The PDK used here is ASAP7 with modified .lib files: the timing, capacitance and power values were changed, while the .lef, .gds and wire RC files are unchanged. All results below are for the modified .lib, and differ from what the original PDK gives.

## src/rtl/alu_pkg.sv

```systemverilog
// Shared definitions for the sequential nibble-serial ALU: FSM states, op encodings, slice width.
package alu_pkg;

    typedef enum logic [1:0] {
        IDLE = 2'd0,
        RUN  = 2'd1,
        DONE = 2'd2
    } aluState;

    localparam logic OP_ADD = 1'b0;
    localparam logic OP_SUB = 1'b1;

    localparam int NIBBLE_W = 4;

endpackage

```

## src/rtl/nibble_addsub.sv

```systemverilog
// One 4-bit add/subtract slice; also exposes the carry into bit 3 for overflow detection.
module nibble_addsub
    import alu_pkg::*;
(
    input  logic [NIBBLE_W-1:0] a,
    input  logic [NIBBLE_W-1:0] b,
    input  logic                sub,
    input  logic                cin,
    output logic [NIBBLE_W-1:0] s,
    output logic                cout,
    output logic                c3
);

    logic [NIBBLE_W-1:0] bEff;
    logic [NIBBLE_W:0]   fullSum;
    logic [NIBBLE_W-1:0] lowSum;

    assign bEff    = b ^ {NIBBLE_W{sub}};
    assign fullSum = {1'b0, a} + {1'b0, bEff} + {{NIBBLE_W{1'b0}}, cin};
    // Carry into the top bit comes from summing only the lower three bits.
    assign lowSum  = {1'b0, a[2:0]} + {1'b0, bEff[2:0]} + {{(NIBBLE_W-1){1'b0}}, cin};

    assign s    = fullSum[NIBBLE_W-1:0];
    assign cout = fullSum[NIBBLE_W];
    assign c3   = lowSum[NIBBLE_W-1];

endmodule

```

## src/rtl/alu_seq_ctrl.sv

```systemverilog
// Nibble-serial add/subtract unit: one 4-bit slice per RUN cycle through a single shared adder.
// Optional signed overflow output enabled by defining ALU_SEQ_OVF_EN.
module alu_seq_ctrl
    import alu_pkg::*;
#(
    parameter int NIBBLES = 4
) (
    input  logic                      clk,
    input  logic                      rst_n,
    input  logic                      start,
    input  logic                      op,
    input  logic [4*NIBBLES-1:0]      a,
    input  logic [4*NIBBLES-1:0]      b,
    output logic                      busy,
    output logic                      done,
    output logic [4*NIBBLES-1:0]      result,
    output logic                      cout
`ifdef ALU_SEQ_OVF_EN
    ,
    output logic                      ovf
`endif
);

    localparam int W    = NIBBLE_W * NIBBLES;
    localparam int IDXW = (NIBBLES > 1) ? $clog2(NIBBLES) : 1;
    localparam logic [IDXW-1:0] LAST_IDX = IDXW'(NIBBLES - 1);

    aluState state;
    aluState nextState;

    logic [W-1:0]        aReg;
    logic [W-1:0]        bReg;
    logic                opReg;
    logic                carry;
    logic [IDXW-1:0]     idx;
    logic [NIBBLE_W-1:0] sliceA;
    logic [NIBBLE_W-1:0] sliceB;
    logic [NIBBLE_W-1:0] sliceS;
    logic                sliceCout;
    logic                sliceC3;

    assign sliceA = aReg[idx*NIBBLE_W +: NIBBLE_W];
    assign sliceB = bReg[idx*NIBBLE_W +: NIBBLE_W];

    nibble_addsub uSlice (
        .a    (sliceA),
        .b    (sliceB),
        .sub  (opReg),
        .cin  (carry),
        .s    (sliceS),
        .cout (sliceCout),
        .c3   (sliceC3)
    );

    always_ff @(posedge clk or negedge rst_n) begin
        if (!rst_n) begin
            state <= IDLE;
        end else begin
            state <= nextState;
        end
    end

    always_comb begin
        nextState = state;
        busy      = 1'b0;
        done      = 1'b0;
        case (state)
            IDLE: begin
                if (start) begin
                    nextState = RUN;
                end
            end
            RUN: begin
                busy = 1'b1;
                if (idx == LAST_IDX) begin
                    nextState = DONE;
                end
            end
            DONE: begin
                done      = 1'b1;
                nextState = IDLE;
            end
            default: nextState = IDLE;
        endcase
    end

    // Flags are captured on the final slice so they are already valid during DONE.
    always_ff @(posedge clk or negedge rst_n) begin
        if (!rst_n) begin
            aReg   <= '0;
            bReg   <= '0;
            opReg  <= OP_ADD;
            carry  <= 1'b0;
            idx    <= '0;
            result <= '0;
            cout   <= 1'b0;
`ifdef ALU_SEQ_OVF_EN
            ovf    <= 1'b0;
`endif
        end else begin
            case (state)
                IDLE: begin
                    if (start) begin
                        aReg   <= a;
                        bReg   <= b;
                        opReg  <= op;
                        carry  <= op;
                        idx    <= '0;
                        result <= '0;
                        cout   <= 1'b0;
`ifdef ALU_SEQ_OVF_EN
                        ovf    <= 1'b0;
`endif
                    end
                end
                RUN: begin
                    result[idx*NIBBLE_W +: NIBBLE_W] <= sliceS;
                    carry <= sliceCout;
                    if (idx == LAST_IDX) begin
                        idx  <= '0;
                        cout <= sliceCout ^ opReg;
`ifdef ALU_SEQ_OVF_EN
                        ovf  <= sliceCout ^ sliceC3;
`endif
                    end else begin
                        idx <= idx + 1'b1;
                    end
                end
                default: begin
                end
            endcase
        end
    end

endmodule

```

## config.mk

```make
export PLATFORM = asap7
export DESIGN_NAME = alu_seq_ctrl
export DESIGN_NICKNAME = d
export VERILOG_FILES = /design/src/rtl/alu_pkg.sv /design/src/rtl/nibble_addsub.sv /design/src/rtl/alu_seq_ctrl.sv
export SDC_FILE = /design/constraint.sdc
export NUM_CORES = 1
export LEC_CHECK = 0
export BC_NLDM_LIB_FILES = /design/modified/asap7sc7p5t_AO_RVT_FF_nldm_211120.lib /design/modified/asap7sc7p5t_INVBUF_RVT_FF_nldm_220122.lib /design/modified/asap7sc7p5t_OA_RVT_FF_nldm_211120.lib /design/modified/asap7sc7p5t_SIMPLE_RVT_FF_nldm_211120.lib /design/modified/asap7sc7p5t_SEQ_RVT_FF_nldm_220123.lib
export BUFFER_PORTS_ARGS = -buffer_cell BUFx2_ASAP7_75t_R
export CAP_MARGIN = 40
export CORE_MARGIN = 2.5
export CORE_UTILIZATION = 45
export CORNER = BC
export CTS_BUF_LIST = BUFx4_ASAP7_75t_R BUFx8_ASAP7_75t_R
export DETAILED_ROUTE_END_ITERATION = 16
export MAX_ROUTING_LAYER = M5
export PLACE_DENSITY = 0.67
export SYNTH_ARGS = -nofsm -noshare
export SYNTH_HDL_FRONTEND = slang
export SYNTH_HIERARCHICAL = 1
export SYNTH_MINIMUM_KEEP_SIZE = 0
export SYNTH_SLANG_ARGS = --single-unit
```

## constraint.sdc

```tcl
# times in ps, capacitances in fF
create_clock -name clk -period 1370 [get_ports clk]
set_clock_uncertainty 10 [all_clocks]
set_input_delay 137 -clock clk [delete_from_list [all_inputs] [get_ports clk]]
set_output_delay 137 -clock clk [all_outputs]
set_load 1 [all_outputs]
```

## asap7_excerpts/config.mk

```make
# Excerpt of asap7/config.mk
# The design's config.mk overrides what is set with ?=.
export DONT_USE_CELLS          = *x1p*_ASAP7* *xp*_ASAP7*
export DONT_USE_CELLS          += SDF* ICG*
export IO_PLACER_H             ?= M4
export IO_PLACER_V             ?= M5
export MIN_ROUTING_LAYER       ?= M2
export MIN_CLK_ROUTING_LAYER   ?= M4
export MAX_ROUTING_LAYER       ?= M7
```

## asap7_excerpts/tech.lef

```lef
# Excerpt of asap7/lef/asap7_tech_1x_201209.lef
LAYER M1
  TYPE ROUTING ;
  DIRECTION VERTICAL ;
  PITCH 0.036 ;
  WIDTH 0.018 ;
END M1
LAYER M2
  TYPE ROUTING ;
  DIRECTION HORIZONTAL ;
  WIDTH 0.018 ;
  PITCH 0.045 0.036 ;
END M2
LAYER M3
  TYPE ROUTING ;
  DIRECTION VERTICAL ;
  PITCH 0.036 ;
  WIDTH 0.018 ;
END M3
LAYER M4
  TYPE ROUTING ;
  DIRECTION HORIZONTAL ;
  PITCH 0.048 ;
  WIDTH 0.024 ;
END M4
LAYER M5
  TYPE ROUTING ;
  DIRECTION VERTICAL ;
  PITCH 0.048 ;
  WIDTH 0.024 ;
END M5
LAYER M6
  TYPE ROUTING ;
  DIRECTION HORIZONTAL ;
  PITCH 0.064 ;
  WIDTH 0.032 ;
END M6
LAYER M7
  TYPE ROUTING ;
  DIRECTION VERTICAL ;
  PITCH 0.064 ;
  WIDTH 0.032 ;
  TYPE ROUTING ;
  DIRECTION VERTICAL ;
END M7
# Excerpt of asap7/lef/asap7sc7p5t_28_R_1x_220121a.lef
SITE asap7sc7p5t
  CLASS CORE ;
  SIZE 0.054 BY 0.270 ;
END asap7sc7p5t
```

## asap7_excerpts/setRC.tcl

```tcl
# Excerpt of asap7/setRC.tcl
# Resistance in kohm and capacitance in fF, per um of wire. Final timing uses extracted values instead.
set_layer_rc -layer M2 -resistance 4.62311E-02 -capacitance 1.84542E-01
set_layer_rc -layer M3 -resistance 3.63251E-02 -capacitance 1.53955E-01
set_layer_rc -layer M4 -resistance 2.03083E-02 -capacitance 1.89434E-01
set_layer_rc -layer M5 -resistance 1.93005E-02 -capacitance 1.71593E-01
set_layer_rc -layer M6 -resistance 1.18619E-02 -capacitance 1.76146E-01
set_layer_rc -layer M7 -resistance 1.25311E-02 -capacitance 1.47030E-01
set_wire_rc -signal -resistance 3.23151E-02 -capacitance 1.73323E-01
set_wire_rc -clock -resistance 5.13971E-02 -capacitance 1.44549E-01
```

## asap7_excerpts/modified/cells.lib

```liberty
/* modified .lib (not the original values) */
/* Excerpt of the modified library that the flow read. Cells: for some kinds of gate, the type with
   the most instances after synthesis of the first run. It also covers part of the worst setup path
   after layout of the first run. Delay tables are given for some arcs of that path, cut to the rows
   and columns near its slews and loads. Where several tables fit an arc's edges, the slowest sets
   its delay; tables that set no delay on this path are left out. The other tables are samples, cut
   to their first index points. All files have the units and conditions of the first. Other cells,
   attributes and tables are omitted. */
/* /design/modified/asap7sc7p5t_AO_RVT_FF_nldm_211120.lib (modified) */
library (asap7sc7p5t_AO_RVT_FF_nldm_211120) {
  delay_model : table_lookup;
  capacitive_load_unit (1,ff);
  leakage_power_unit : "1pW";
  time_unit : "1ps";
  voltage_unit : "1V";
  nom_voltage : 0.77;
  lu_table_template (delay_template_7x7_x1) {
    variable_1 : input_net_transition;
    variable_2 : total_output_net_capacitance;
  }
  power_lut_template (power_template_7x7_x1) {
    variable_1 : input_transition_time;
    variable_2 : total_output_net_capacitance;
  }
  cell (AO21x1_ASAP7_75t_R) {
    area : 0.08748;
    leakage_power () {
      value : 67.2524;
    }
    pin (Y) {
      direction : output;
      function : "(A1 * A2) + (B)";
      timing () {
        related_pin : "A2";
        timing_sense : positive_unate;
        timing_type : combinational;
        cell_rise (delay_template_7x7_x1) {
          index_1 ("10, 20, 40");
          index_2 ("0.72, 1.44");
          values ( \
            "15.9767, 18.6067", \
            "18.4942, 21.1887", \
            "21.6255, 24.3046" \
          );
        }
      }
      internal_power () {
        related_pin : "B";
        when : "(!A1 * !A2)";
        rise_power (power_template_7x7_x1) {
          index_1 ("5, 10");
          index_2 ("0.72, 1.44, 2.88");
          values ( \
            "0.160686, 0.168246, 0.174801", \
            "0.152971, 0.159191, 0.165977" \
          );
        }
      }
    }
    pin (A1) {
      direction : input;
      capacitance : 0.675809;
    }
    pin (A2) {
      direction : input;
      capacitance : 0.691249;
    }
    pin (B) {
      direction : input;
      capacitance : 0.691565;
    }
  }
}
/* /design/modified/asap7sc7p5t_INVBUF_RVT_FF_nldm_220122.lib (modified) */
library (asap7sc7p5t_INVBUF_RVT_FF_nldm_211120) {
  lu_table_template (delay_template_7x7_x1) {
    variable_1 : input_net_transition;
    variable_2 : total_output_net_capacitance;
  }
  cell (BUFx12_ASAP7_75t_R) {
    area : 0.23328;
    pin (Y) {
      direction : output;
      function : "A";
      timing () {
        related_pin : "A";
        timing_sense : positive_unate;
        timing_type : combinational;
        cell_fall (delay_template_7x7_x1) {
          index_1 ("80, 160");
          index_2 ("5.76, 11.52, 23.04");
          values ( \
            "38.8057, 41.1112, 44.9028", \
            "51.3948, 53.9361, 58.0013" \
          );
        }
      }
    }
    pin (A) {
      direction : input;
      capacitance : 1.24268;
    }
  }
  cell (BUFx4f_ASAP7_75t_R) {
    area : 0.11664;
    leakage_power () {
      value : 106.114;
    }
    pin (Y) {
      direction : output;
      function : "A";
    }
    pin (A) {
      direction : input;
      capacitance : 1.01365;
    }
  }
  cell (INVx1_ASAP7_75t_R) {
    area : 0.04374;
    leakage_power () {
      value : 29.0284;
    }
    pin (Y) {
      direction : output;
      function : "!A";
      timing () {
        related_pin : "A";
        timing_sense : negative_unate;
        timing_type : combinational;
        cell_rise (delay_template_7x7_x1) {
          index_1 ("20, 40");
          index_2 ("1.44, 2.88, 5.76");
          values ( \
            "18.1407, 25.2367, 37.1743", \
            "24.1563, 33.6619, 48.0555" \
          );
        }
      }
    }
    pin (A) {
      direction : input;
      capacitance : 0.793111;
    }
  }
}
/* /design/modified/asap7sc7p5t_OA_RVT_FF_nldm_211120.lib (modified) */
library (asap7sc7p5t_OA_RVT_FF_nldm_211120) {
  lu_table_template (delay_template_7x7_x1) {
    variable_1 : input_net_transition;
    variable_2 : total_output_net_capacitance;
  }
  cell (OA211x2_ASAP7_75t_R) {
    area : 0.11664;
    leakage_power () {
      value : 69.2181;
    }
    pin (Y) {
      direction : output;
      function : "(A1 * B * C) + (A2 * B * C)";
    }
    pin (A1) {
      direction : input;
      capacitance : 0.541166;
    }
    pin (A2) {
      direction : input;
      capacitance : 0.570419;
    }
    pin (B) {
      direction : input;
      capacitance : 0.437017;
    }
    pin (C) {
      direction : input;
      capacitance : 0.447261;
    }
  }
  cell (OAI21x1_ASAP7_75t_R) {
    area : 0.11664;
    pin (Y) {
      direction : output;
      function : "(!A1 * !A2) + (!B)";
      timing () {
        related_pin : "B";
        timing_sense : negative_unate;
        timing_type : combinational;
        when : "(!A1 * A2)";
        cell_rise (delay_template_7x7_x1) {
          index_1 ("10, 20, 40");
          index_2 ("0.72, 1.44, 2.88");
          values ( \
            "6.00117, 7.3606, 9.61164", \
            "7.80958, 9.65863, 12.5997", \
            "10.2644, 12.7788, 16.7906" \
          );
        }
      }
    }
    pin (A1) {
      direction : input;
      capacitance : 1.23921;
    }
    pin (A2) {
      direction : input;
      capacitance : 1.07892;
    }
    pin (B) {
      direction : input;
      capacitance : 1.37889;
    }
  }
}
/* /design/modified/asap7sc7p5t_SIMPLE_RVT_FF_nldm_211120.lib (modified) */
library (asap7sc7p5t_SIMPLE_RVT_FF_nldm_250407) {
  lu_table_template (delay_template_7x7) {
    variable_1 : input_net_transition;
    variable_2 : total_output_net_capacitance;
  }
  power_lut_template (power_template_7x7) {
    variable_1 : input_transition_time;
    variable_2 : total_output_net_capacitance;
  }
  cell (AND2x2_ASAP7_75t_R) {
    area : 0.08748;
    cell_leakage_power : 64.8865;
    leakage_power () {
      value : 64.8865;
    }
    pin (Y) {
      direction : output;
      function : "(A * B)";
    }
    pin (A) {
      direction : input;
      capacitance : 0.508974;
    }
    pin (B) {
      direction : input;
      capacitance : 0.51931;
    }
  }
  cell (AND4x1_ASAP7_75t_R) {
    area : 0.10206;
    pin (Y) {
      direction : output;
      function : "(A * B * C * D)";
      timing () {
        related_pin : "D";
        timing_sense : positive_unate;
        timing_type : combinational;
        cell_rise (delay_template_7x7) {
          index_1 ("5, 10, 20");
          index_2 ("0.72, 1.44");
          values ( \
            "34.4651, 39.0845", \
            "35.4202, 40.0352", \
            "37.0843, 41.6987" \
          );
        }
      }
    }
    pin (A) {
      direction : input;
      capacitance : 0.591831;
    }
    pin (B) {
      direction : input;
      capacitance : 0.552473;
    }
    pin (C) {
      direction : input;
      capacitance : 0.5509;
    }
    pin (D) {
      direction : input;
      capacitance : 0.56705;
    }
  }
  cell (FAx1_ASAP7_75t_R) {
    area : 0.20412;
    cell_leakage_power : 74.1693;
    leakage_power () {
      value : 74.1693;
    }
    pin (CON) {
      direction : output;
      function : "(!A * !B) + (!A * !CI) + (!B * !CI)";
      timing () {
        related_pin : "B";
        timing_sense : negative_unate;
        timing_type : combinational;
        when : "(A * !CI)";
        cell_fall (delay_template_7x7) {
          index_1 ("20, 40");
          index_2 ("1.44, 2.88");
          values ( \
            "20.527, 26.7924", \
            "25.8318, 33.0222" \
          );
        }
      }
    }
    pin (SN) {
      direction : output;
      function : "(A * B * !CI) + (A * !B * CI) + (!A * B * CI) + (!A * !B * !CI)";
    }
    pin (A) {
      direction : input;
      capacitance : 2.04328;
    }
    pin (B) {
      direction : input;
      capacitance : 2.24198;
    }
    pin (CI) {
      direction : input;
      capacitance : 1.65129;
    }
  }
  cell (NAND2x1_ASAP7_75t_R) {
    area : 0.08748;
    cell_leakage_power : 58.4182;
    leakage_power () {
      value : 58.4182;
    }
    pin (Y) {
      direction : output;
      function : "(!A) + (!B)";
      timing () {
        related_pin : "A";
        timing_sense : negative_unate;
        timing_type : combinational;
        cell_rise (delay_template_7x7) {
          index_1 ("5, 10, 20");
          index_2 ("0.72, 1.44");
          values ( \
            "8.14269, 10.2451", \
            "9.86368, 11.9786", \
            "12.909, 15.4254" \
          );
        }
      }
    }
    pin (A) {
      direction : input;
      capacitance : 1.01424;
    }
    pin (B) {
      direction : input;
      capacitance : 1.01572;
    }
  }
  cell (NOR2x1_ASAP7_75t_R) {
    area : 0.08748;
    cell_leakage_power : 33.9459;
    leakage_power () {
      value : 33.9459;
    }
    pin (Y) {
      direction : output;
      function : "(!A * !B)";
      timing () {
        related_pin : "B";
        timing_sense : negative_unate;
        timing_type : combinational;
        cell_rise (delay_template_7x7) {
          index_1 ("5, 10");
          index_2 ("0.72, 1.44, 2.88, 5.76");
          values ( \
            "10.4528, 13.8869, 20.5102, 33.5102", \
            "12.8638, 16.5027, 23.18, 36.2287" \
          );
        }
      }
      internal_power () {
        related_pin : "B";
        rise_power (power_template_7x7) {
          index_1 ("5, 10, 20");
          index_2 ("0.72, 1.44, 2.88");
          values ( \
            "0.780921, 0.798968, 0.813483", \
            "0.760856, 0.775822, 0.795546", \
            "0.75731, 0.764904, 0.777483" \
          );
        }
      }
    }
    pin (A) {
      direction : input;
      capacitance : 0.99139;
    }
    pin (B) {
      direction : input;
      capacitance : 1.00481;
    }
  }
  cell (OR2x2_ASAP7_75t_R) {
    area : 0.08748;
    cell_leakage_power : 53.3995;
    leakage_power () {
      value : 53.3995;
    }
    pin (Y) {
      direction : output;
      function : "(A) + (B)";
      timing () {
        related_pin : "B";
        timing_sense : positive_unate;
        timing_type : combinational;
        cell_fall (delay_template_7x7) {
          index_1 ("10, 20, 40");
          index_2 ("1.44, 2.88");
          values ( \
            "27.6365, 31.461", \
            "32.362, 36.1652", \
            "39.555, 43.4969" \
          );
        }
      }
    }
    pin (A) {
      direction : input;
      capacitance : 0.574119;
    }
    pin (B) {
      direction : input;
      capacitance : 0.572042;
    }
  }
  cell (TIEHIx1_ASAP7_75t_R) {
    area : 0.04374;
    cell_leakage_power : 0.639986;
    leakage_power () {
      value : 0.639986;
    }
    pin (H) {
      direction : output;
      function : "1";
    }
  }
  cell (XNOR2x2_ASAP7_75t_R) {
    area : 0.16038;
    cell_leakage_power : 89.5317;
    leakage_power () {
      value : 89.5317;
    }
    pin (Y) {
      direction : output;
      function : "(A * B) + (!A * !B)";
      timing () {
        related_pin : "B";
        timing_sense : non_unate;
        timing_type : combinational;
        cell_rise (delay_template_7x7) {
          index_1 ("20, 40");
          index_2 ("1.44, 2.88");
          values ( \
            "33.6476, 36.7729", \
            "38.6179, 41.7464" \
          );
        }
      }
    }
    pin (A) {
      direction : input;
      capacitance : 1.30951;
    }
    pin (B) {
      direction : input;
      capacitance : 1.22735;
    }
  }
}
/* /design/modified/asap7sc7p5t_SEQ_RVT_FF_nldm_220123.lib (modified) */
library (asap7sc7p5t_SEQ_RVT_FF_nldm_220123) {
  lu_table_template (delay_template_7x7) {
    variable_1 : input_net_transition;
    variable_2 : total_output_net_capacitance;
  }
  power_lut_template (passive_power_template_7x1) {
    variable_1 : input_transition_time;
  }
  cell (DFFASRHQNx1_ASAP7_75t_R) {
    area : 0.37908;
    leakage_power () {
      value : 112.496;
    }
    pin (QN) {
      direction : output;
      function : "IQN";
      timing () {
        related_pin : "CLK";
        timing_sense : non_unate;
        timing_type : rising_edge;
        cell_fall (delay_template_7x7) {
          index_1 ("10, 20, 40");
          index_2 ("5.76, 11.52, 23.04");
          values ( \
            "75.3024, 95.4981, 131.52", \
            "78.949, 99.1413, 135.156", \
            "84.338, 104.543, 140.602" \
          );
        }
      }
    }
    pin (CLK) {
      direction : input;
      capacitance : 0.49812;
      internal_power () {
        when : "(!D * !RESETN * !SETN * !QN)";
        rise_power (passive_power_template_7x1) {
          index_1 ("5, 10");
          values ( \
            "0.38802, 0.382406" \
          );
        }
      }
    }
    pin (D) {
      direction : input;
      capacitance : 0.617195;
    }
    pin (RESETN) {
      direction : input;
      capacitance : 0.79488;
    }
    pin (SETN) {
      direction : input;
      capacitance : 1.15282;
    }
    ff (IQN,IQNN) {
      clear : "!SETN";
      clocked_on : "CLK";
      next_state : "!D";
      preset : "!RESETN";
    }
  }
}
```

(results with the modified .lib)
# The excerpt's cells in the synthesized netlist of the first run
# synth_cells_by_type
cell	n	area_um2
DFFASRHQNx1	55	20.849
AO21x1	44	3.849
NOR2x1	39	3.412
INVx1	34	1.487
OA211x2	10	1.166
OR2x2	9	0.787
OAI21x1	8	0.933
NAND2x1	8	0.700
XNOR2x2	5	0.802
BUFx4f	5	0.583
AND2x2	4	0.350
FAx1	2	0.408
AND4x1	2	0.204
TIEHIx1	1	0.044
other types (20)	53	6.561
total	279	42.136

# Cell delays on the worst setup path of the routed design of the first run
# Loads are pin plus wire capacitance. Wire resistance can move a delay away from a plain table lookup.
# layout_path_start
path_kind	register to register
launch_clk_at_ps	44.3
# layout_path_arcs
cell	pins	edge_in_out	input_wire_delay_ps	input_slew_ps	output_load_fF	cell_delay_ps
DFFASRHQNx1	CLK -> QN	rise -> fall	0.0	23.4	14.66	108.7
BUFx12	A -> Y	fall -> fall	1.5	112.3	16.53	46.7
OR2x2	B -> Y	fall -> fall	4.1	23.6	1.45	33.6
OAI21x1	B -> Y	fall -> rise	0.1	13.1	0.76	6.6
AO21x1	A2 -> Y	rise -> rise	0.1	17.6	1.35	20.2
XOR2x2	B -> Y	rise -> rise	0.1	15.4	1.75	38.0
FAx1	CI -> CON	rise -> fall	0.1	15.7	2.20	21.4
INVx1	A -> Y	fall -> rise	0.2	37.1	2.33	28.8
FAx1	B -> CON	rise -> fall	0.2	36.3	2.45	29.8
AND2x2	B -> Y	fall -> fall	0.0	37.9	1.24	36.3
MAJx2	C -> Y	fall -> fall	0.1	12.2	1.06	21.7
NOR2x1	B -> Y	fall -> rise	0.1	8.8	1.97	18.3
XNOR2x2	B -> Y	rise -> rise	0.1	26.7	0.60	33.5
AND4x1	D -> Y	rise -> rise	0.0	9.7	0.79	35.8
AO21x1	B -> Y	rise -> rise	0.1	18.8	0.76	16.0
# layout_path_end
arrival_ps	546.6
t_required_ps	1390.4
path_slack_ps	843.8

(results with the modified .lib)
==> results of run 1 <==
-- tightest hold or removal path: stages, from the launching register on --
cell and delay, ps:
DFFASRHQNx1 53, INVx1 12, AO22x1 18
-- power by group through the flow --
stage               clock, mW  combinational [mW]  sequential (mW)
floorplan                   0               0.252            0.132
global placement            0               0.273            0.143
detailed placement          0               0.277            0.140
CTS                    0.0319               0.278            0.138
global route           0.0332               0.291            0.140
finish                 0.0315               0.277            0.138
-- flip-flops by register name, summed over array words and instances (netlist names) --
register  flops
aReg         16
cout          1
opReg         1
bReg         16
result       16
carry         1
state         2
idx           2
-- Yosys cell counts (3+ instances only) --
| cell | number |
|---|---|
| BUFx4f | 5 |
| OAI21x1 | 8 |
| INVx1 | 34 |
| AO32x1 | 4 |
| AO22x1 | 12 |
| BUFx3 | 5 |
| NOR2x2 | 3 |
| AO21x1 | 44 |
| NOR2x1 | 39 |
| XNOR2x2 | 5 |
| BUFx2 | 3 |
| OR2x2 | 9 |
| OA21x2 | 3 |
| OA211x2 | 10 |
| AND2x2 | 4 |
| NAND2x1 | 8 |
| DFFASRHQNx1 | 55 |
-- cell families (layout without fill, tap and decap cells) --
family | count (synthesis) | after routing | share of synthesized area
other cells | 1 | 55 | 0.00104
simple gates | 71 | 71 | 0.156
flops | 55 | 55 | 0.495
compound gates | 87 | 87 | 0.219
buf+inv | 52 | 101 | 0.0779
xor+xnor | 9 | 9 | 0.0349
fa+ha+maj | 4 | 4 | 0.0159
-- cells in the final DEF (no fill, tap or decap), drive strengths merged --
cell / n
AND2: 4
AND3: 3
AND4: 4
AO21: 44
AO22: 12
AO221: 1
AO32: 4
AOI211: 2
BUF: 62
DFFASRHQN: 55
FA: 2
INV: 39
MAJ: 2
NAND2: 8
NOR2: 42
OA21: 3
OA211: 10
OA22: 2
OAI21: 8
OAI22: 1
OR2: 9
OR3: 1
TIEHI: 55
XNOR2: 7
XOR2: 2
-- how the worst max path moves through the flow --
stage / from / endpoint / cells past startpoint
floorplan: idx[1]$_DFFE_PN0P_ / cout$_DFFE_PN0P_ / 15
global placement: idx[1]$_DFFE_PN0P_ / cout$_DFFE_PN0P_ / 13
detailed placement: idx[1]$_DFFE_PN0P_ / cout$_DFFE_PN0P_ / 14
CTS: idx[1]$_DFFE_PN0P_ / cout$_DFFE_PN0P_ / 14
global route: idx[1]$_DFFE_PN0P_ / cout$_DFFE_PN0P_ / 14
finish: idx[1]$_DFFE_PN0P_ / cout$_DFFE_PN0P_ / 14
-- metrics by stage --
step / power [mW] / hold slack, ps / setup slack [ps]
after global routing: 0.464 / 55.1 / 820
after global placement: 0.415 / 53.8 / 817
after CTS: 0.448 / 54.1 / 844
after floorplan: 0.385 / 50.4 / 882
final: 0.446 / 53.6 / 844
after detailed placement: 0.417 / 54.4 / 851
-- area by class of cell --
| type | count | area, sq um |
|---|---|---|
| tie cells | 55 | 2.41 |
| clock inverters | 2 | 0.131 |
| fillers | 531 | 40.5 |
| well taps | 70 | 2.04 |
| repair buffers | 56 | 4.49 |
| multi-input cells | 171 | 18.1 |
| inverters | 37 | 1.75 |
| clock buffers | 6 | 0.612 |
| flip-flops and latches | 55 | 20.8 |
-- metal layers --
| layer | wire length, um | vias up | global-route usage |
|---|---|---|---|
| M3 | 371 | 99 | 0.0858 |
| M2 | 300 | 1504 | 0.0941 |
| M1 | - | 1063 | - |
| M5 | 41 | 0 | 0.0197 |
| M4 | 87 | 28 | 0.0281 |
| M7 | 0 | - | - |
| M6 | 0 | 0 | - |
==> metrics, run 1 <==
DRT Wirelength 801 um; # placed instances 443; die area 215 sq um; post-DP HPWL 627 um; H-tree Lvls 2; DRT antenna net count 0; Synth Instances 279; Clk pwr share 0.071; Area after DPL 49.3 sq um; Congestion Overflow GR 0; Num CTS Buffers 5; Starting Density 0.464; clock latency at the later pin of the worst-skew pair 47 ps; non-filler cells, final 452; top-area cell type share of the netlist area 0.495; Hold Path Depth 2; Mean Syn Cell Area 0.151 sq um; Reg2Reg Capture Point cout$_DFFE_PN0P_; critical path's slowest cell DFFASRHQNx1; Diodes inserted 0; Reg power frac 0.309; Synth area leader DFFASRHQNx1; Top FF cell, synth DFFASRHQNx1; Sw Share 0.361; Gate power share 0.621; FMAX 1900 MHz; clk slew on worst S/H paths 23 ps; Req. time, crit path 1390 ps; Top delay family on crit path simple AND/OR/NAND/NOR gates; Finished Core Util 0.554; Setup crit end kind flip-flop; Final period util 0.384; Power Internal 0.285 mW; Hold EP result[10]$_DFFE_PN0P_; Hold WC Path Type reg2reg; row cnt 35; synth top area cells DFFASRHQNx1 49%, AO21x1 9.1%, NOR2x1 8.1%; worst path cell trace BUFx12, OR2x2, OAI21x1, AO21x1, XOR2x2, FAx1, INVx1, FAx1, AND2x2, MAJx2, NOR2x1, XNOR2x2, AND4x1, AO21x1; CTS Hold Bufs 0; Power Dens Cells 8850 nW/um^2; status finished, final reports clean; Slew Viols, Final 0; drt pass-1 iters 4; crit path kind reg2reg; layout overhead on the synthesized area 19.5%; port buffer count 54; reg2reg path depth 14; CP max stage delay 109 ps; # setup viols final 0; clk root buf BUFx4; buffers and inverters on the worst path 2; synthesized area 42.1 sq um; vias per cell 5.96; DRC violations left 0; Unique masters post-synth 34; Total Neg Setup Slack 0 ps; Max Cap Violations 0; Clock Tree Buf Depth 2; Leakage 14.9 nW; fin nets 419; finished layout cell area 50.4 sq um; Tightest Pin Transition 234 ps; RePlAce Congestion 0.626; ratio of cells with drive above 1 in the final layout 0.291; Die X 14.7 um; CTS sink cnt 55; Hold Vio Cnt, Final 0; CP startpoint kind flip-flop; global-route wire length before repair 1.30 mm; Max VDD drop 2.26 mV; r2r setup slk 844 ps; Net Switching 0.161 mW; crit-path max FO 21; Die Ht 14.7 um; WP data arrival 547 ps; slew margin rel. 0.268; Total GRT Usage 0.0602; Seq/Total Area, Yosys 0.495; buffer count from post-CTS setup fixing 0; HP Start result[10]$_DFFE_PN0P_; 1st-iter DRT viols 98; Ports 55; number of global-route vias before repair 2630; post-CTS sizing 0; worst reg2reg startpoint idx[1]$_DFFE_PN0P_; Final Critical Period 526 ps; Routed WL per cell 1.77 um; CTS tree done; #FFs+latches synth 55; unrepaired setup endpoints after global routing false; core area 90.8 sq um; synth warn 33; largest net degree at the start of global routing 72; asr flop ratio synth 1.00; Vias 2694
Note: power is estimated with default switching activity, not from simulation.
==> inputs of run 2 (changes only) <==
==> constraint.sdc (replaced) <==
# times in ps, capacitances in fF
create_clock -name clk -period 540 [get_ports clk]
set_clock_uncertainty 10 [all_clocks]
set_input_delay 54 -clock clk [delete_from_list [all_inputs] [get_ports clk]]
set_output_delay 54 -clock clk [all_outputs]
set_load 1 [all_outputs]
(results with the modified .lib)
==> metrics, run 2 (synthesized netlist as in run 1, its figures left out) <==
Diodes inserted 0 (unchanged); reg2reg path depth 13 (-1); DRT M2 WL 294 um (-2.0%); Power Dens Cells 22400 nW/um^2 (+150%); WP data arrival 500 ps (-46 ps); Congestion Overflow GR 0 (unchanged); unrepaired setup endpoints after global routing false; Total Neg Setup Slack 0 ps (unchanged); crit path kind reg2reg; Hold WC Path Type in2reg; cell count along the critical path 13 (-1); critical path's slowest cell DFFASRHQNx1; layout overhead on the synthesized area 19.8%; FF/Latch Area 20.8 sq um (unchanged); status finished, final reports clean; Max Cap Violations 0 (unchanged); ratio of cells with drive above 1 in the final layout 0.296 (+0.00553); area occupied by multi-input gates 18.1 sq um (unchanged); CTS tree done; buffers and inverters on the worst path 2 (unchanged); Setup crit end kind flip-flop; Max VDD drop 6.40 mV (+180%); Slew Viols, Final 0 (unchanged); die area 215 sq um (unchanged); Num CTS Buffers 5 (unchanged); DRT Wirelength 806 um (+0.62%); H-tree Lvls 2 (unchanged); CTS sink cnt 55 (unchanged); clock latency at the later pin of the worst-skew pair 47 ps (about the same); routed wl M3 362 um (-2.4%); RePlAce Congestion 0.636 (+1.7%); worst reg2reg startpoint idx[1]$_DFFE_PN0P_; fin nets 422 (+0.72%); Total Power 1.13 mW (+150%); post-DP HPWL 629 um (+0.29%); core area 90.8 sq um (unchanged); Starting Density 0.464 (unchanged); crit path from idx[1]$_DFFE_PN0P_; row cnt 35 (unchanged); Die X 14.7 um (unchanged); most frequent cells in the layout 55 x DFFASRHQNx1, 55 x TIEHIx1, 55 x BUFx2, 44 x AO21x1, 39 x NOR2x1; Leakage 14.9 nW (-0.11%); drt pass-1 iters 4 (unchanged); Worst setup endpoint cout$_DFFE_PN0P_; Ports 55 (unchanged); clk slew on worst S/H paths 23 ps (about the same); DRT antenna net count 0 (unchanged); number of global-route vias before repair 2512 (-4.5%); # setup viols final 0 (unchanged); slew margin rel. 0.255 (-0.0129); CP startpoint kind flip-flop; largest net degree at the start of global routing 72 (unchanged); 1st-iter DRT viols 98 (unchanged); Die Ht 14.7 um (unchanged); Req. time, crit path 562 ps (-828 ps); port buffer count 54 (unchanged); r2r setup slk 62 ps (-782 ps); crit-path max FO 17 (-19%); Tightest Pin Transition 239 ps (+4.12 ps); Top delay family on crit path simple AND/OR/NAND/NOR gates; Routed WL per cell 1.77 um (about the same); Clock Tree Buf Depth 2 (unchanged); CP max stage delay 86 ps (-23 ps); Final period util 0.885 (+0.501); FILL cells 502 (-5.5%); buffer count from post-CTS setup fixing 0 (unchanged); vias per cell 5.92 (-0.66%); DRC violations left 0 (unchanged); largest registers aReg (16), bReg (16), result (16); Total GRT Usage 0.0595 (-0.000661); worst path cell trace BUFx3, OA211x2, AO21x1, XOR2x2, FAx1, INVx1, FAx1, AND2x2, MAJx2, NOR2x1, XNOR2x2, AND4x1, AO21x1; Vias 2694 (unchanged); Reg2Reg Capture Point cout$_DFFE_PN0P_; M4 WL post-DR 103 um (+18%); Hold Vio Cnt, Final 0 (unchanged); Final Critical Period 478 ps (-48.0 ps); clk root buf BUFx4; global-route wire length before repair 1.27 mm (-2.2%); FMAX 2090 MHz (+10%)
## run 2: changes by cell type in the layout (fill, tap and decap cells not counted)
cell / delta
BUFx4: +1
INVx3: -1
BUFx12: -1
BUFx3: +3
BUFx2: +1
## run 2: routing by layer
layer  track usage  share of wire  up-vias
M2          0.0942           0.36     1452
M7               -              0        -
M5          0.0190          0.056        0
M3          0.0824           0.45      138
M6               -              0        0
M1               -              -     1069
M4          0.0305           0.13       35
## run 2: layout make-up
| class | instances | share of cell area |
|---|---|---|
| clock buffers | 7 | 0.0141 |
| clock inverters | 1 | 0.00116 |
| inverters | 37 | 0.0347 |
| multi-input cells | 171 | 0.358 |
| flip-flops and latches | 55 | 0.413 |
| well taps | 70 | 0.0404 |
| tie cells | 55 | 0.0476 |
| repair buffers | 59 | 0.0910 |
## run 2: timing repair
action,4_1_cts,5_1_grt
resized for setup,0,0
hold buffers,0,1
hold endpoints to repair,0,17
setup endpoints to repair,0,0
## run 2: how the worst min path moves through the flow
stage	from	endpoint	slack, ps	cells after the start
final	a[15]	aReg[15]$_DFFE_PN0P_	6	2
after global routing	a[7]	aReg[7]$_DFFE_PN0P_	4	2
after CTS	a[13]	aReg[13]$_DFFE_PN0P_	5	2
after detailed placement	result[12]$_DFFE_PN0P_	result[12]$_DFFE_PN0P_	54	2
after global placement	result[3]$_DFFE_PN0P_	result[3]$_DFFE_PN0P_	54	2
after floorplan	rst_n	aReg[0]$_DFFE_PN0P_	22	0
## run 2: through the flow
step                      instances  setup WS (ps)  hold WS (ps)  instance area (sq um)  utilization
after floorplan                 333           51.8          22.0                   44.5            -
after global placement          445           70.0          54.3                   49.3        0.543
after detailed placement        445           64.4          54.4                   49.3        0.543
after CTS                       453           60.1          5.38                   50.1        0.552
after global routing            455           46.3          3.66                   50.5        0.556
final                           455           61.8          5.60                   50.5        0.556
## run 2: power breakdown
group          leakage, nW  total (mW)  switching (mW)  internal, mW
sequential            3.64       0.340          0.0555         0.284
combinational         10.9       0.709           0.306         0.403
clock                0.354      0.0814          0.0461        0.0353
total                 14.9        1.13           0.407         0.722
==> inputs of run 3 (changes only) <==
--- a/config.mk
+++ b/config.mk
@@ -8,7 +8,7 @@
 export BC_NLDM_LIB_FILES = /design/modified/asap7sc7p5t_AO_RVT_FF_nldm_211120.lib /design/modified/asap7sc7p5t_INVBUF_RVT_FF_nldm_220122.lib /design/modified/asap7sc7p5t_OA_RVT_FF_nldm_211120.lib /design/modified/asap7sc7p5t_SIMPLE_RVT_FF_nldm_211120.lib /design/modified/asap7sc7p5t_SEQ_RVT_FF_nldm_220123.lib
 export BUFFER_PORTS_ARGS = -buffer_cell BUFx2_ASAP7_75t_R
 export CAP_MARGIN = 40
-export CORE_MARGIN = 2.5
+export CORE_MARGIN = 2
 export CORE_UTILIZATION = 45
 export CORNER = BC
 export CTS_BUF_LIST = BUFx4_ASAP7_75t_R BUFx8_ASAP7_75t_R
==> constraint.sdc (replaced) <==
# times in ps, capacitances in fF
create_clock -name clk -period 465 [get_ports clk]
set_clock_uncertainty 10 [all_clocks]
set_input_delay 46.5 -clock clk [delete_from_list [all_inputs] [get_ports clk]]
set_output_delay 46.5 -clock clk [all_outputs]
set_load 1 [all_outputs]
(results with the modified .lib)
==> metrics, run 3 (synthesized netlist as in run 1, its figures left out) <==
FMAX 2210 MHz (+5.8%); Num CTS Buffers 5 (unchanged); port buffer count 54 (unchanged); Power Dens Cells 24800 nW/um^2 (+11%); post-CTS sizing 0 (unchanged); clk slew on worst S/H paths 24 ps (about the same); clk root buf BUFx4; DRT antenna net count 0 (unchanged); Total GRT Usage 0.0701 (+0.0106); most common cell after layout, fill and taps aside BUFx2; Final period util 0.972 (+0.0863); Final Critical Period 452 ps (-26.3 ps); largest net degree at the start of global routing 56 (-22%); CTS sink cnt 55 (unchanged); CP startpoint kind flip-flop; DRC violations left 0 (unchanged); core area 90.8 sq um (unchanged); Clock Tree Buf Depth 2 (unchanged); die area 187 sq um (-13%); # setup viols final 0 (unchanged); vias per cell 5.82 (-1.7%); Die X 13.7 um (-6.8%); Max Cap Violations 0 (unchanged); Finished Core Util 0.584 (+0.0286); most frequent cells in the layout 87 x BUFx2, 55 x DFFASRHQNx1, 55 x TIEHIx1, 44 x AO21x1, 38 x NOR2x1; ratio of cells with drive above 1 in the final layout 0.356 (+0.0595); Ports 55 (unchanged); Starting Density 0.464 (unchanged); Hold WC Path Type in2reg; clock latency at the later pin of the worst-skew pair 47 ps (about the same); WP data arrival 471 ps (-29 ps); crit-path max FO 27 (+10); Vias 2845 (+5.6%); 1st-iter DRT viols 103 (+5.1%); CTS tree done; Die Ht 13.7 um (-6.8%); post-DP HPWL 613 um (-2.5%); RePlAce Congestion 0.644 (+1.3%); global-route wire length before repair 1.32 mm (+3.9%); H-tree Lvls 2 (unchanged); Max VDD drop 7.80 mV (+22%); Congestion Overflow GR 0 (unchanged); row cnt 35 (unchanged); layout overhead on the synthesized area 26.0%; drt pass-1 iters 4 (unchanged); Routed WL per cell 1.63 um (-8.0%); Req. time, crit path 484 ps (-78 ps); critical path's slowest cell DFFASRHQNx1; Leakage 15.9 nW (+6.9%); CP max stage delay 63 ps (-23 ps); number of global-route vias before repair 2877 (+15%); status finished, final reports clean; crit path kind reg2reg; Diodes inserted 0 (unchanged); Total Neg Setup Slack 0 ps (unchanged); slew margin rel. 0.558 (+0.303); fin nets 457 (+8.3%); worst path cell trace BUFx6f, INVx6, OAI21x1, AO21x1, XOR2x2, FAx1, INVx1, FAx1, AND2x2, MAJx2, NOR2x2, XNOR2x2, AND4x1, AO21x1; Hold Vio Cnt, Final 0 (unchanged); Tightest Pin Transition 142 ps (-96.9 ps); largest registers aReg (16), bReg (16), result (16); DRT Wirelength 797 um (-1.1%); Slew Viols, Final 0 (unchanged); Setup crit end kind flip-flop; unrepaired setup endpoints after global routing false
==> run 3: cell types whose count changed in the layout (fill, tap and decap cells not counted), moves of 2 or more <==
cell	before	now
INVx3	2	4
BUFx4	7	5
BUFx2	55	87
BUFx3	3	5
==> run 3: cell type report <==
cell class	instances	area [sq um]
fillers	503	37.7
flip-flops and latches	55	20.8
multi-input cells	171	18.1
repair buffers	94	7.25
tie cells	55	2.41
well taps	70	2.04
inverters	37	1.75
clock buffers	5	0.510
clock inverters	2	0.146
==> run 3: metal layers <==
layer,track usage,routed length (um)
M4,0.0200,59
M2,0.120,323
M7,-,0
M5,0.0152,36
M3,0.108,378
M6,-,0
==> run 3: where the power goes <==
| part | switching [mW] | internal [mW] | leakage, nW |
|---|---|---|---|
| logic | 0.367 | 0.475 | 11.9 |
| clock network | 0.0549 | 0.0318 | 0.319 |
| registers | 0.0603 | 0.330 | 3.64 |
==> run 3: stage by stage <==
step,std cells,area (sq um),hold slack [ps],total power [mW],worst slack (ps)
detailed placement,448,49.7,51.8,1.23,23.7
CTS,487,52.7,3.05,1.32,15.3
global route,489,53.1,2.55,1.37,0.369
global placement,448,49.7,51.5,1.23,29.1
floorplan,333,44.8,14.5,1.15,-0.792
finish,489,53.1,3.75,1.32,13.1
==> run 3: worst paths after layout <==
path | to | cells past startpoint | start | slack (ps)
max in group asynchronous | state[1]$_DFFE_PN0P_ | 3 | rst_n | 373
worst max register to register | cout$_DFFE_PN0P_ | 14 | idx[1]$_DFFE_PN0P_ | 13
min in group asynchronous | result[7]$_DFFE_PN0P_ | 2 | rst_n | 6
worst max-delay path | cout$_DFFE_PN0P_ | 14 | idx[1]$_DFFE_PN0P_ | 13
worst min-delay path | opReg$_DFFE_PN0P_ | 2 | op | 4
worst min register to register | result[2]$_DFFE_PN0P_ | 2 | result[2]$_DFFE_PN0P_ | 54
==> run 3: worst max-delay path, delay by kind of cell, from the launching register on <==
family / cells / cell delay, ps
buffers and inverters: 3 / 80
adder cells (fa/ha/maj): 3 / 72
XOR/XNOR: 2 / 68
AND/OR/NAND/NOR: 3 / 90
AO/OA/AOI/OAI: 3 / 46
flip-flops: 1 / 63
==> run 3: repair_timing <==
item,in CTS,in global routing
endpoints found under the hold margin,32,14
setup buffers,0,0
hold buffers,32,1
